<file path="config.mk">
export PLATFORM = ihp-sg13g2
export DESIGN_NAME = switch_stats_monitor
export DESIGN_NICKNAME = d
export VERILOG_FILES = /design/src/rtl/switch_stats_monitor.sv
export SDC_FILE = /design/constraint.sdc
export NUM_CORES = 1
export LEC_CHECK = 0
export BUFFER_PORTS_ARGS = -buffer_cell sg13g2_buf_2
export CAP_MARGIN = 20
export CORE_MARGIN = 25
export CORE_UTILIZATION = 45
export DETAILED_ROUTE_END_ITERATION = 8
export PLACE_DENSITY = 0.68
export SETUP_SLACK_MARGIN = 0.4
export SKIP_CTS_REPAIR_TIMING = 1
export SLEW_MARGIN = 20
export SYNTH_ARGS = -nofsm -noshare
export SYNTH_HDL_FRONTEND = slang
export SYNTH_SLANG_ARGS = --single-unit
</file>
<file path="constraint.sdc">
create_clock -name clk -period 4.7 [get_ports clk]
set_input_delay 0.235 -clock clk [delete_from_list [all_inputs] [get_ports clk]]
set_output_delay 0.235 -clock clk [all_outputs]
set_load 0.005 [all_outputs]
</file>
<file path="src/rtl/switch_stats_monitor.sv">
// switch_stats_monitor: per-port drop / expected / delivered accounting for an N-port switch.
// Define SWITCH_STATS_SAT_EN for saturating counters; by default counters wrap.
module switch_stats_monitor #(
    parameter int NUM_PORTS = 4,
    parameter int CNT_W     = 16
) (
    input  logic                           clk,
    input  logic                           rst,
    input  logic [NUM_PORTS-1:0]           valid_in,
    input  logic [NUM_PORTS*NUM_PORTS-1:0] target_in,
    input  logic [NUM_PORTS-1:0]           fifo_full,
    input  logic [NUM_PORTS-1:0]           valid_out,
    input  logic                           clr,
    input  logic                           rd_req,
    input  logic [3:0]                     rd_port,
    input  logic [1:0]                     rd_sel,
    output logic                           rd_valid,
    output logic [CNT_W-1:0]               rd_data,
    output logic                           rd_err,
    output logic                           ovf
);
    localparam int INC_W = $clog2(NUM_PORTS + 1);

    logic [CNT_W-1:0] drops     [NUM_PORTS];
    logic [CNT_W-1:0] expected  [NUM_PORTS];
    logic [CNT_W-1:0] delivered [NUM_PORTS];
    logic [CNT_W-1:0] pending   [NUM_PORTS];
    logic [INC_W-1:0] drop_inc  [NUM_PORTS];
    logic [INC_W-1:0] exp_inc   [NUM_PORTS];
    logic [CNT_W:0]   drop_sum  [NUM_PORTS];
    logic [CNT_W:0]   exp_sum   [NUM_PORTS];
    logic [CNT_W:0]   dlv_sum   [NUM_PORTS];
    logic             ovf_evt;
    logic [CNT_W-1:0] rd_sel_val;
    logic             rd_oob;

    function automatic logic [CNT_W-1:0] clip(input logic [CNT_W:0] s);
`ifdef SWITCH_STATS_SAT_EN
        return s[CNT_W] ? {CNT_W{1'b1}} : s[CNT_W-1:0];
`else
        return s[CNT_W-1:0];
`endif
    endfunction

    // A dropped packet is weighted by its fan-out; an accepted one credits each target.
    always_comb begin
        for (int p = 0; p < NUM_PORTS; p++) begin
            drop_inc[p] = '0;
            exp_inc[p]  = '0;
        end
        for (int i = 0; i < NUM_PORTS; i++) begin
            for (int j = 0; j < NUM_PORTS; j++) begin
                if (valid_in[i] && target_in[i*NUM_PORTS + j]) begin
                    if (fifo_full[i]) drop_inc[i] = drop_inc[i] + INC_W'(1);
                    else              exp_inc[j]  = exp_inc[j] + INC_W'(1);
                end
            end
        end
    end

    always_comb begin
        ovf_evt = 1'b0;
        for (int p = 0; p < NUM_PORTS; p++) begin
            drop_sum[p] = {1'b0, drops[p]}     + (CNT_W+1)'(drop_inc[p]);
            exp_sum[p]  = {1'b0, expected[p]}  + (CNT_W+1)'(exp_inc[p]);
            dlv_sum[p]  = {1'b0, delivered[p]} + (CNT_W+1)'(valid_out[p]);
            pending[p]  = expected[p] - delivered[p];
            ovf_evt     = ovf_evt | drop_sum[p][CNT_W] | exp_sum[p][CNT_W] | dlv_sum[p][CNT_W];
        end
    end

    // Readout handshake: rd_req has no ready; every request is accepted and answered with
    // rd_valid exactly one cycle later, carrying the counter value before that edge's update.
    always_comb begin
        rd_sel_val = '0;
        for (int p = 0; p < NUM_PORTS; p++) begin
            if (rd_port == 4'(p)) begin
                case (rd_sel)
                    2'd0: rd_sel_val = drops[p];
                    2'd1: rd_sel_val = expected[p];
                    2'd2: rd_sel_val = delivered[p];
                    2'd3: rd_sel_val = pending[p];
                endcase
            end
        end
    end

    assign rd_oob = {1'b0, rd_port} >= 5'(NUM_PORTS);

    always_ff @(posedge clk) begin
        if (rst) begin
            for (int p = 0; p < NUM_PORTS; p++) begin
                drops[p]     <= '0;
                expected[p]  <= '0;
                delivered[p] <= '0;
            end
            ovf      <= 1'b0;
            rd_valid <= 1'b0;
            rd_data  <= '0;
            rd_err   <= 1'b0;
        end else begin
            rd_valid <= rd_req;
            rd_err   <= rd_req & rd_oob;
            if (rd_req) rd_data <= rd_sel_val;
            // clr still lets a coincident read return the pre-clear value
            if (clr) begin
                for (int p = 0; p < NUM_PORTS; p++) begin
                    drops[p]     <= '0;
                    expected[p]  <= '0;
                    delivered[p] <= '0;
                end
                ovf <= 1'b0;
            end else begin
                for (int p = 0; p < NUM_PORTS; p++) begin
                    drops[p]     <= clip(drop_sum[p]);
                    expected[p]  <= clip(exp_sum[p]);
                    delivered[p] <= clip(dlv_sum[p]);
                end
                if (ovf_evt) ovf <= 1'b1;
            end
        end
    end

endmodule

</file>
==> reports/metrics.json, run 1 <==
{
  "run_status": {"value": "finished, final reports clean"},
  "wl_metal4": {"value": 2648, "unit": "um"},
  "timing.reg2reg.setup_slack": {"value": 1.98, "unit": "ns"},
  "cts_num_sinks": {"value": 211},
  "num-nets-final": {"value": 2527},
  "layout.cells.non_filler": {"value": 2489},
  "fin_worst_hold_slack": {"value": 0.1223, "unit": "ns"},
  "pre_cts_slack": {"value": 1.902, "unit": "ns"},
  "wire_length_of_the_first_global_routing_pass": {"value": 94870, "unit": "um"},
  "layout.core_utilization": {"value": 47.65, "unit": "%"},
  "start_util": {"value": 45.74, "unit": "%"},
  "worst_r2r_endpoint": {"value": "rd_data[15]$_SDFFE_PP0P_"},
  "floorplan.io_pins": {"value": 57},
  "globalplace.congestion": {"value": 0.4721},
  "yosysTopAreaCell": {"value": "dfrbpq_1"},
  "timing.critical_path.to": {"value": "rd_data[15]$_SDFFE_PP0P_"},
  "vdd_drop_max": {"value": 3.112, "unit": "mV"},
  "detailedRoute.firstIterationViolations": {"value": 822},
  "diodes": {"value": 0},
  "tightestPinTransition": {"value": 0.6281, "unit": "ns"},
  "cellPowerDensity": {"value": 131.0, "unit": "nW/um2"},
  "rsz0062_at_grt": {"value": "false"},
  "drive_gt1_share": {"value": 5.384, "unit": "%"},
  "die-height": {"value": 314.6, "unit": "um"},
  "finalClockSkew": {"value": 0.01149, "unit": "ns"},
  "ys.flop_type": {"value": "dfrbpq_1"},
  "multi_input_comb_area": {"value": 17480, "unit": "um2"},
  "synth-warning-count": {"value": 1},
  "synth_cells": {"value": 2381},
  "placedCellCount": {"value": 2455},
  "maxClockFrequency": {"value": 0.3674, "unit": "GHz"},
  "cells_on_worst_reg2reg_path": {"value": 13},
  "dp_hpwl": {"value": 47290, "unit": "um"},
  "detail_route.vias_per_cell": {"value": 6.170},
  "synth_most_common_cell": {"value": "nor2_1"},
  "globalRouteOverflowTotal": {"value": 0},
  "tritoncts": {"value": "built"},
  "max_cap_violations": {"value": 0},
  "timing.final.hold_violations": {"value": 0},
  "global_router_s_overall_resource_usage": {"value": 7.790, "unit": "%"},
  "required": {"value": 4.89, "unit": "ns"},
  "crit_path_start": {"value": "delivered[3][0]$_SDFF_PN0_"},
  "detailroute.via_count": {"value": 15357},
  "worstSetupStartpointType": {"value": "flip-flop"},
  "dieArea": {"value": 98950, "unit": "um2"},
  "timing.final.crit_share": {"value": 57.90, "unit": "%"},
  "criticalPathCategory": {"value": "flip-flop to flip-flop"},
  "timing.max_slew.rel_slack": {"value": 74.95, "unit": "%"},
  "crit_path_max_fanout": {"value": 7},
  "leakage": {"value": 2368, "unit": "nW"},
  "antenna_violating_nets_post_route": {"value": 0},
  "antenna_found_initial": {"value": 0},
  "placement_rows": {"value": 69},
  "final.setup.worst_slack": {"value": 1.979, "unit": "ns"},
  "worstSetupEndpointType": {"value": "flip-flop"},
  "metal3WireLength": {"value": 25120, "unit": "um"},
  "port_buffers": {"value": 56},
  "tap-cell-count": {"value": 0},
  "finalSetupViolations": {"value": 0},
  "drt_pass1_iterations": {"value": 5},
  "final_routed_wire_length_divided_by_cell_count": {"value": 23.76, "unit": "um"},
  "layout_min_cycle_time": {"value": 2.721, "unit": "ns"},
  "crit-reg2reg-launch": {"value": "delivered[3][0]$_SDFF_PN0_"},
  "cts-buffers-inserted": {"value": 32},
  "cts.clk_slew.worst_paths": {"value": 0.03, "unit": "ns"},
  "clk-insertion-delay-late": {"value": 0.32, "unit": "ns"},
  "timing.setup.tns": {"value": 0, "unit": "ns"},
  "htree_levels": {"value": 2},
  "netlist-cell-type-count": {"value": 43},
  "route.layer.metal2.wl": {"value": 31340, "unit": "um"},
  "synth.top_cells.by_count": {"value": "nor2_1 (357), o21ai_1 (245), dfrbpq_1 (211)"},
  "fillCellCount": {"value": 4162},
  "drc": {"value": 0},
  "post_synth_instance_area": {"value": 31500, "unit": "um2"},
  "final-max-slew-violation-count": {"value": 0},
  "fanout_violations": {"value": 0},
  "regArea": {"value": 10340, "unit": "um2"},
  "cts_root_buffer": {"value": "buf_8"},
  "grt_pass1_vias": {"value": 14985},
  "yosys-top-cells-area": {"value": "dfrbpq_1 (33%), xnor2_1 (8.9%), nor2_1 (8.2%)"},
  "hp-class": {"value": "primary input to flip-flop"},
  "synth_top_area_share": {"value": 32.82, "unit": "%"},
  "core_area": {"value": 68860, "unit": "um2"},
  "yosysSeqAreaShare": {"value": 32.82, "unit": "%"},
  "pin_count_of_the_biggest_net_entering_global_routing": {"value": 9},
  "timing.critical_path.arrival": {"value": 2.91, "unit": "ns"},
  "wirelength": {"value": 59140, "unit": "um"},
  "dieWidth": {"value": 314.6, "unit": "um"},
  "post_synth.cell_area_avg": {"value": 13.23, "unit": "um2"},
  "count_of_state_elements_after_synthesis": {"value": 211},
  "layout-area-overhead-vs-synth": {"value": 4.165, "unit": "%"},
  "cts_max_path_buffers": {"value": 3}
}
cell usage in the layout, fill, tap and decap left out, types with 4 or more instances in the layout:
cell type / count
nor2_1: 357
o21ai_1: 245
dfrbpq_1: 211
tiehi: 211
nand2_1: 199
xnor2_1: 193
buf_1: 120
a21oi_1: 116
inv_1: 114
nand3_1: 75
nor3_1: 61
a221oi_1: 59
buf_2: 56
xor2_1: 52
nand2b_1: 45
a22oi_1: 37
nand4_1: 37
and2_1: 35
a21o_1: 31
buf_16: 29
mux2_1: 28
or2_1: 26
nor2b_1: 25
and4_1: 22
nor4_1: 18
nand3b_1: 16
nor3_2: 11
or3_1: 9
and3_1: 9
nor4_2: 7
a21oi_2: 7
buf_8: 5
nor2_2: 4
and3_2: 4
inv_2: 4
or4_1: 4
kinds of logic (layout without fill, tap and decap cells):
family,count (synthesis),after routing,synth area share [%]
muxes,28,28,1.613
other,1,211,0.02304
AOI/OAI and AO/OA,495,495,15.96
DFF,211,211,32.82
and+or+nand+nor,971,971,26.62
xor gates and xnor gates,245,245,11.29
buffers and inverters,430,328,11.67
registers in the layout (all words and copies together) (netlist names):
| signal | count |
|---|---|
| delivered | 64 |
| rd_data | 16 |
| drops | 64 |
| expected | 64 |
| ovf | 1 |
| rd_valid | 1 |
| rd_err | 1 |
layer usage:
metal	part of all wire (%)	GRT usage, %	up-vias
Metal2	53	19.71	6854
Metal1	-	-	8036
Metal5	0.061	0	-
Metal3	42	11.96	455
Metal4	4.5	0.2848	12
worst min-delay path by stage:
| stage | start | depth (start not counted) | to |
|---|---|---|---|
| after floorplan | rd_data[2]$_SDFFE_PP0P_ | 2 | rd_data[2]$_SDFFE_PP0P_ |
| after detailed placement | drops[0][3]$_SDFF_PN0_ | 2 | drops[0][3]$_SDFF_PN0_ |
| final | valid_out[3] | 3 | delivered[3][0]$_SDFF_PN0_ |
| after CTS | valid_out[3] | 3 | delivered[3][0]$_SDFF_PN0_ |
| after global placement | rd_data[1]$_SDFFE_PP0P_ | 2 | rd_data[1]$_SDFFE_PP0P_ |
| after global routing | valid_out[3] | 3 | delivered[3][0]$_SDFF_PN0_ |
worst max-delay path: stages (launching register included):
cell and delay, ns:
dfrbpq_1 0.25, nor2b_2 0.20, a21oi_2 0.10, o21ai_1 0.25, nor3_2 0.10, o21ai_1 0.26
a221oi_1 0.21, nor4_1 0.34, nor4_2 0.15, o21ai_1 0.20, a21oi_2 0.11, nor4_1 0.24
nor4_2 0.10, a21oi_2 0.06
cell type report:
class | instances | area share, %
multi-input cells | 1739 | 53.27
flip-flops and latches | 211 | 31.51
tie cells | 211 | 4.668
clock buffers | 34 | 4.369
repair buffers | 176 | 4.203
inverters | 118 | 1.980
per-stage QoR:
| stage | total power, W | area (um2) |
|---|---|---|
| 4_1_cts | 0.004313 | 32810 |
| 3_3_place_gp | 0.002788 | 31370 |
| 3_5_place_dp | 0.002796 | 31370 |
| 5_1_grt | 0.004425 | 32810 |
| 2_1_floorplan | 0.002739 | 33020 |
| 6_report | 0.004298 | 32810 |
report_power, final:
part           switching (W)  internal, W
combinational       0.000204     0.000112
clock               0.000547     0.000969
sequential         0.0000129      0.00245
total               0.000764      0.00353
Note: power is estimated with default switching activity, not from simulation.
==> inputs of run 2 (changes only) <==
==> constraint.sdc (replaced) <==
create_clock -name clk -period 2.65 [get_ports clk]
set_input_delay 0.1325 -clock clk [delete_from_list [all_inputs] [get_ports clk]]
set_output_delay 0.1325 -clock clk [all_outputs]
set_load 0.005 [all_outputs]
==> reports/metrics.json, run 2 (synthesis results as in run 1) <==
{
  "die-height": {"value": 314.6, "unit": "um"},
  "layout.core_utilization": {"value": 50.11, "unit": "%"},
  "cts_num_sinks": {"value": 211},
  "start_util": {"value": 45.74, "unit": "%"},
  "leakage": {"value": 2292, "unit": "nW"},
  "pin_count_of_the_biggest_net_entering_global_routing": {"value": 9},
  "tritoncts": {"value": "built"},
  "mostFrequentLayoutCell": {"value": "nor2_1"},
  "dieArea": {"value": 98950, "unit": "um2"},
  "htree_levels": {"value": 2},
  "detail_route.vias_per_cell": {"value": 6.094},
  "wire_length_of_the_first_global_routing_pass": {"value": 95640, "unit": "um"},
  "finalClockSkew": {"value": 0.01594, "unit": "ns"},
  "floorplan.io_pins": {"value": 57},
  "core_area": {"value": 68860, "unit": "um2"},
  "crit-reg2reg-launch": {"value": "delivered[1][0]$_SDFF_PN0_"},
  "worstSetupStartpointType": {"value": "flip-flop"},
  "final-max-slew-violation-count": {"value": 0},
  "timing.setup.tns": {"value": 0, "unit": "ns"},
  "totalPowerFinal": {"value": 0.007684, "unit": "W"},
  "hold_path_depth": {"value": 3},
  "antenna_found_initial": {"value": 0},
  "detailedRoute.firstIterationViolations": {"value": 1150},
  "cts_root_buffer": {"value": "buf_8"},
  "layout_min_cycle_time": {"value": 2.395, "unit": "ns"},
  "cts-buffers-inserted": {"value": 32},
  "layout-area-overhead-vs-synth": {"value": 9.557, "unit": "%"},
  "timing.reg2reg.setup_slack": {"value": 0.25, "unit": "ns"},
  "placedCellCount": {"value": 2484},
  "final_routed_wire_length_divided_by_cell_count": {"value": 23.64, "unit": "um"},
  "finalSetupViolations": {"value": 0},
  "max_cap_violations": {"value": 0},
  "clk-insertion-delay-late": {"value": 0.32, "unit": "ns"},
  "dieWidth": {"value": 314.6, "unit": "um"},
  "route.layer.metal2.wl": {"value": 33010, "unit": "um"},
  "port_buffers": {"value": 56},
  "placement_rows": {"value": 69},
  "antenna_violating_nets_post_route": {"value": 0},
  "vdd_drop_max": {"value": 6.408, "unit": "mV"},
  "largestRegisters": {"value": "delivered (64), drops (64), expected (64)"},
  "drive_gt1_share": {"value": 9.499, "unit": "%"},
  "tap-cell-count": {"value": 0},
  "dp_hpwl": {"value": 48400, "unit": "um"},
  "tightestPinTransition": {"value": 0.5345, "unit": "ns"},
  "global_router_s_overall_resource_usage": {"value": 7.885, "unit": "%"},
  "num-nets-final": {"value": 2691},
  "criticalPathCategory": {"value": "flip-flop to flip-flop"},
  "wl_metal4": {"value": 3581, "unit": "um"},
  "rsz0062_at_grt": {"value": "true"},
  "mostFrequentLayoutCells": {"value": "nor2_1 (349), o21ai_1 (245), buf_1 (245)"},
  "drt_pass1_iterations": {"value": 5},
  "layout.cells.non_filler": {"value": 2653},
  "crit_path_max_fanout": {"value": 6},
  "cellPowerDensity": {"value": 222.7, "unit": "nW/um2"},
  "metal3WireLength": {"value": 26060, "unit": "um"},
  "globalplace.congestion": {"value": 0.4838},
  "globalRouteOverflowTotal": {"value": 0},
  "crit_path_start": {"value": "delivered[1][0]$_SDFF_PN0_"},
  "run_status": {"value": "finished, final reports clean"},
  "maxClockFrequency": {"value": 0.4175, "unit": "GHz"},
  "wirelength": {"value": 62720, "unit": "um"},
  "timing.final.crit_share": {"value": 90.38, "unit": "%"},
  "required": {"value": 2.84, "unit": "ns"},
  "timing.critical_path.arrival": {"value": 2.59, "unit": "ns"},
  "detailroute.via_count": {"value": 16167},
  "hp-class": {"value": "primary input to flip-flop"},
  "grt_pass1_vias": {"value": 14900},
  "cells_on_worst_reg2reg_path": {"value": 17},
  "cts_max_path_buffers": {"value": 3},
  "timing.final.hold_violations": {"value": 0},
  "worst_r2r_endpoint": {"value": "rd_data[15]$_SDFFE_PP0P_"},
  "worstSetupEndpointType": {"value": "flip-flop"},
  "cts.clk_slew.worst_paths": {"value": 0.03, "unit": "ns"},
  "timing.critical_path.to": {"value": "rd_data[15]$_SDFFE_PP0P_"},
  "diodes": {"value": 0},
  "timing.max_slew.rel_slack": {"value": 78.68, "unit": "%"},
  "fanout_violations": {"value": 0},
  "postLayoutCellArea": {"value": 34510, "unit": "um2"},
  "placed_area": {"value": 31610, "unit": "um2"},
  "drc": {"value": 0}
}
run 2: area by class of cell:
class / count / area [um2]
fill: 4044 / 34350
multi-input combinational: 1739 / 17810
sequential: 211 / 10360
timing repair buffer: 340 / 2709
tie: 211 / 1531
clock buffer: 34 / 1433
inverter: 118 / 662.3
run 2: per-stage QoR:
step	setup WS [ns]	hold WS, ns
6_report	0.2548	0.03558
5_1_grt	0.06983	0.009911
4_1_cts	0.07835	-0.004463
3_5_place_dp	0.06059	0.3133
3_3_place_gp	0.06367	0.3072
2_1_floorplan	0.4030	0.2468
run 2: routing by layer:
layer	track usage (%)	part of all wire (%)	vias to the layer above
Metal1	-	-	8374
Metal2	19.77	53	7211
Metal3	12.16	42	570
Metal4	0.4185	5.7	12
Metal5	0	0.10	-
run 2: how the worst min path moves through the flow:
stage	from	end
final	valid_out[1]	delivered[1][0]$_SDFF_PN0_
after detailed placement	drops[2][8]$_SDFFE_PP0P_	drops[2][8]$_SDFFE_PP0P_
after floorplan	valid_out[0]	delivered[0][0]$_SDFF_PN0_
after global placement	rd_data[1]$_SDFFE_PP0P_	rd_data[1]$_SDFFE_PP0P_
after global routing	valid_out[1]	delivered[1][0]$_SDFF_PN0_
after CTS	valid_out[2]	delivered[2][0]$_SDFFE_PP0P_
run 2: power breakdown:
part           switching [W]  internal [W]
sequential         0.0000193       0.00435
clock               0.000977       0.00172
combinational       0.000385      0.000232
run 2: worst max-delay path: stages (launching register included):
cell      delay, ns
dfrbpq_2       0.21
nor2b_2        0.13
a221oi_1       0.08
buf_2          0.10
buf_2          0.08
nor3_2         0.11
a221oi_1       0.09
o21ai_1        0.14
buf_2          0.15
nand4_1        0.16
nand4_1        0.12
buf_2          0.10
a21oi_1        0.08
o21ai_1        0.20
a21oi_1        0.12
or4_1          0.23
nor4_2         0.11
a21oi_2        0.08
==> inputs of run 3 (changes only) <==
--- a/config.mk
+++ b/config.mk
@@ -11,7 +11,6 @@
 export CORE_UTILIZATION = 45
 export DETAILED_ROUTE_END_ITERATION = 8
 export PLACE_DENSITY = 0.68
-export SETUP_SLACK_MARGIN = 0.4
 export SKIP_CTS_REPAIR_TIMING = 1
 export SLEW_MARGIN = 20
 export SYNTH_ARGS = -nofsm -noshare
==> reports/metrics.json, run 3 (synthesis results as in run 1) <==
{
  "run_status": {"value": "finished, final reports clean"},
  "drt_pass1_iterations": {"value": 5},
  "dp_hpwl": {"value": 48950, "unit": "um"},
  "power_switching": {"value": 0.001356, "unit": "W"},
  "hp-class": {"value": "primary input to flip-flop"},
  "core_area": {"value": 68860, "unit": "um2"},
  "largestRegisters": {"value": "delivered (64), drops (64), expected (64)"},
  "seq_power_share": {"value": 57.2, "unit": "%"},
  "antenna_violating_nets_post_route": {"value": 0},
  "combPwrFrac": {"value": 7.6, "unit": "%"},
  "tritoncts": {"value": "built"},
  "wirelength": {"value": 60880, "unit": "um"},
  "detail_route.vias_per_cell": {"value": 6.121},
  "crit-reg2reg-launch": {"value": "delivered[0][1]$_SDFF_PN0_"},
  "cts-buffers-inserted": {"value": 32},
  "htree_levels": {"value": 2},
  "cts_num_sinks": {"value": 211},
  "fanout_violations": {"value": 0},
  "switching_share_of_power": {"value": 17.76, "unit": "%"},
  "diodes": {"value": 0},
  "finalClockSkew": {"value": 0.01029, "unit": "ns"},
  "multi_input_comb_area": {"value": 17510, "unit": "um2"},
  "worstSetupEndpointType": {"value": "flip-flop"},
  "clkPwrFrac": {"value": 35.1, "unit": "%"},
  "start_util": {"value": 45.74, "unit": "%"},
  "timing.critical_path.arrival": {"value": 2.66, "unit": "ns"},
  "globalRoutemetal3Util": {"value": 12.04, "unit": "%"},
  "final_routed_wire_length_divided_by_cell_count": {"value": 24.02, "unit": "um"},
  "placedCellCount": {"value": 2486},
  "worstSetupStartpointType": {"value": "flip-flop"},
  "antenna_found_initial": {"value": 0},
  "maxClockFrequency": {"value": 0.4036, "unit": "GHz"},
  "final-max-slew-violation-count": {"value": 0},
  "layout.cells.non_filler": {"value": 2535},
  "dieArea": {"value": 98950, "unit": "um2"},
  "clk-insertion-delay-late": {"value": 0.31, "unit": "ns"},
  "detailroute.via_count": {"value": 15518},
  "gr-max-usage-layer": {"value": "Metal2"},
  "detailedRoute.firstIterationViolations": {"value": 990},
  "timing.max_slew.rel_slack": {"value": 79.46, "unit": "%"},
  "global_router_s_overall_resource_usage": {"value": 7.975, "unit": "%"},
  "fillCellCount": {"value": 4134},
  "finalSetupViolations": {"value": 0},
  "crit_path_max_fanout": {"value": 7},
  "max_cap_violations": {"value": 0},
  "pin_count_of_the_biggest_net_entering_global_routing": {"value": 9},
  "floorplan.io_pins": {"value": 57},
  "placed_area": {"value": 31630, "unit": "um2"},
  "leakage": {"value": 2352, "unit": "nW"},
  "holdCritStartpoint": {"value": "valid_out[1]"},
  "required": {"value": 2.83, "unit": "ns"},
  "layout-area-overhead-vs-synth": {"value": 5.507, "unit": "%"},
  "criticalPathCategory": {"value": "flip-flop to flip-flop"},
  "cts_root_buffer": {"value": "buf_8"},
  "cts.clk_slew.worst_paths": {"value": 0.03, "unit": "ns"},
  "port_buffers": {"value": 56},
  "globalRouteOverflowTotal": {"value": 0},
  "die-height": {"value": 314.6, "unit": "um"},
  "tap-cell-count": {"value": 0},
  "drc": {"value": 0},
  "layout_min_cycle_time": {"value": 2.478, "unit": "ns"},
  "globalplace.congestion": {"value": 0.4764},
  "use_metal2": {"value": 20.62, "unit": "%"},
  "vdd_drop_max": {"value": 8.294, "unit": "mV"},
  "tightestPinTransition": {"value": 0.5149, "unit": "ns"},
  "final.setup.worst_slack": {"value": 0.1723, "unit": "ns"},
  "grt_pass1_vias": {"value": 15055},
  "crit_path_start": {"value": "delivered[0][1]$_SDFF_PN0_"},
  "wire_length_of_the_first_global_routing_pass": {"value": 96750, "unit": "um"},
  "placement_rows": {"value": 69},
  "drive_gt1_share": {"value": 5.996, "unit": "%"},
  "routing_usage_on_metal4": {"value": 0.1208, "unit": "%"},
  "timing.final.crit_share": {"value": 93.50, "unit": "%"},
  "internal_power": {"value": 0.006278, "unit": "W"},
  "cellPowerDensity": {"value": 229.8, "unit": "nW/um2"},
  "postLayoutCellArea": {"value": 33230, "unit": "um2"},
  "mostFrequentLayoutCell": {"value": "nor2_1"},
  "mostFrequentLayoutCells": {"value": "nor2_1 (357), o21ai_1 (245), dfrbpq_1 (211), tiehi (211), nand2_1 (199)"},
  "dieWidth": {"value": 314.6, "unit": "um"},
  "num-nets-final": {"value": 2573},
  "timing.final.hold_violations": {"value": 0},
  "cts_max_path_buffers": {"value": 3},
  "regArea": {"value": 10340, "unit": "um2"},
  "pre_cts_slack": {"value": 0.06783, "unit": "ns"}
}
[run 3: cell count changes in the layout (fill, tap and decap cells not counted), sizes merged]
cell and change:
dlygate4sd3 -1, buf -117
[run 3: path summary, 6_finish.rpt]
check	endpoint	slack [ns]	depth (start not counted)
worst max-delay path	rd_data[15]$_SDFFE_PP0P_	0.17	14
worst min-delay path	delivered[1][0]$_SDFF_PN0_	0.04	3
worst max register to register	rd_data[15]$_SDFFE_PP0P_	0.17	14
worst min register to register	drops[0][3]$_SDFF_PN0_	0.32	2
[run 3: per-stage QoR]
step / hold WS (ns) / total power, W / util [%] / TNS, ns
after floorplan: 0.2468 / 0.004858 / - / 0
after global placement: 0.3068 / 0.004958 / 45.93 / 0
after detailed placement: 0.3162 / 0.004971 / 45.93 / 0
after CTS: -0.01256 / 0.007656 / 48.01 / 0
after global routing: 0.01215 / 0.007854 / 48.26 / -0.07399
final: 0.04116 / 0.007636 / 48.26 / 0
[run 3: area by class of cell]
class / instances / share of cell area [%]
multi-input cells: 1739 / 52.69
flip-flops and latches: 211 / 31.11
repair buffers: 222 / 5.329
tie cells: 211 / 4.608
clock buffers: 34 / 4.313
inverters: 118 / 1.955
[run 3: power groups by stage]
stage                     clock (W)  combinational (W)  sequential [W]
final                       0.00268           0.000582         0.00437
after global routing        0.00283           0.000651         0.00437
after CTS                   0.00272           0.000565         0.00437
after detailed placement          0           0.000563         0.00441
after global placement            0           0.000551         0.00441
after floorplan                   0           0.000464         0.00439
[run 3: metal layers]
| metal | vias up | wire [um] |
|---|---|---|
| Metal5 | - | 48 |
| Metal1 | 8126 | - |
| Metal3 | 422 | 25820 |
| Metal2 | 6967 | 32530 |
| Metal4 | 3 | 2490 |
[run 3: worst max-delay path, cell delays in order (launching register included)]
cell      delay (ns)
dfrbpq_1        0.25
nor2b_1         0.16
a21o_1          0.13
a221oi_1        0.13
o21ai_1         0.25
buf_1           0.14
a21o_1          0.14
a221oi_1        0.10
nand2b_1        0.18
o21ai_1         0.26
a21oi_2         0.16
o21ai_1         0.14
a21oi_1         0.10
o21ai_1         0.15
a21oi_2         0.08
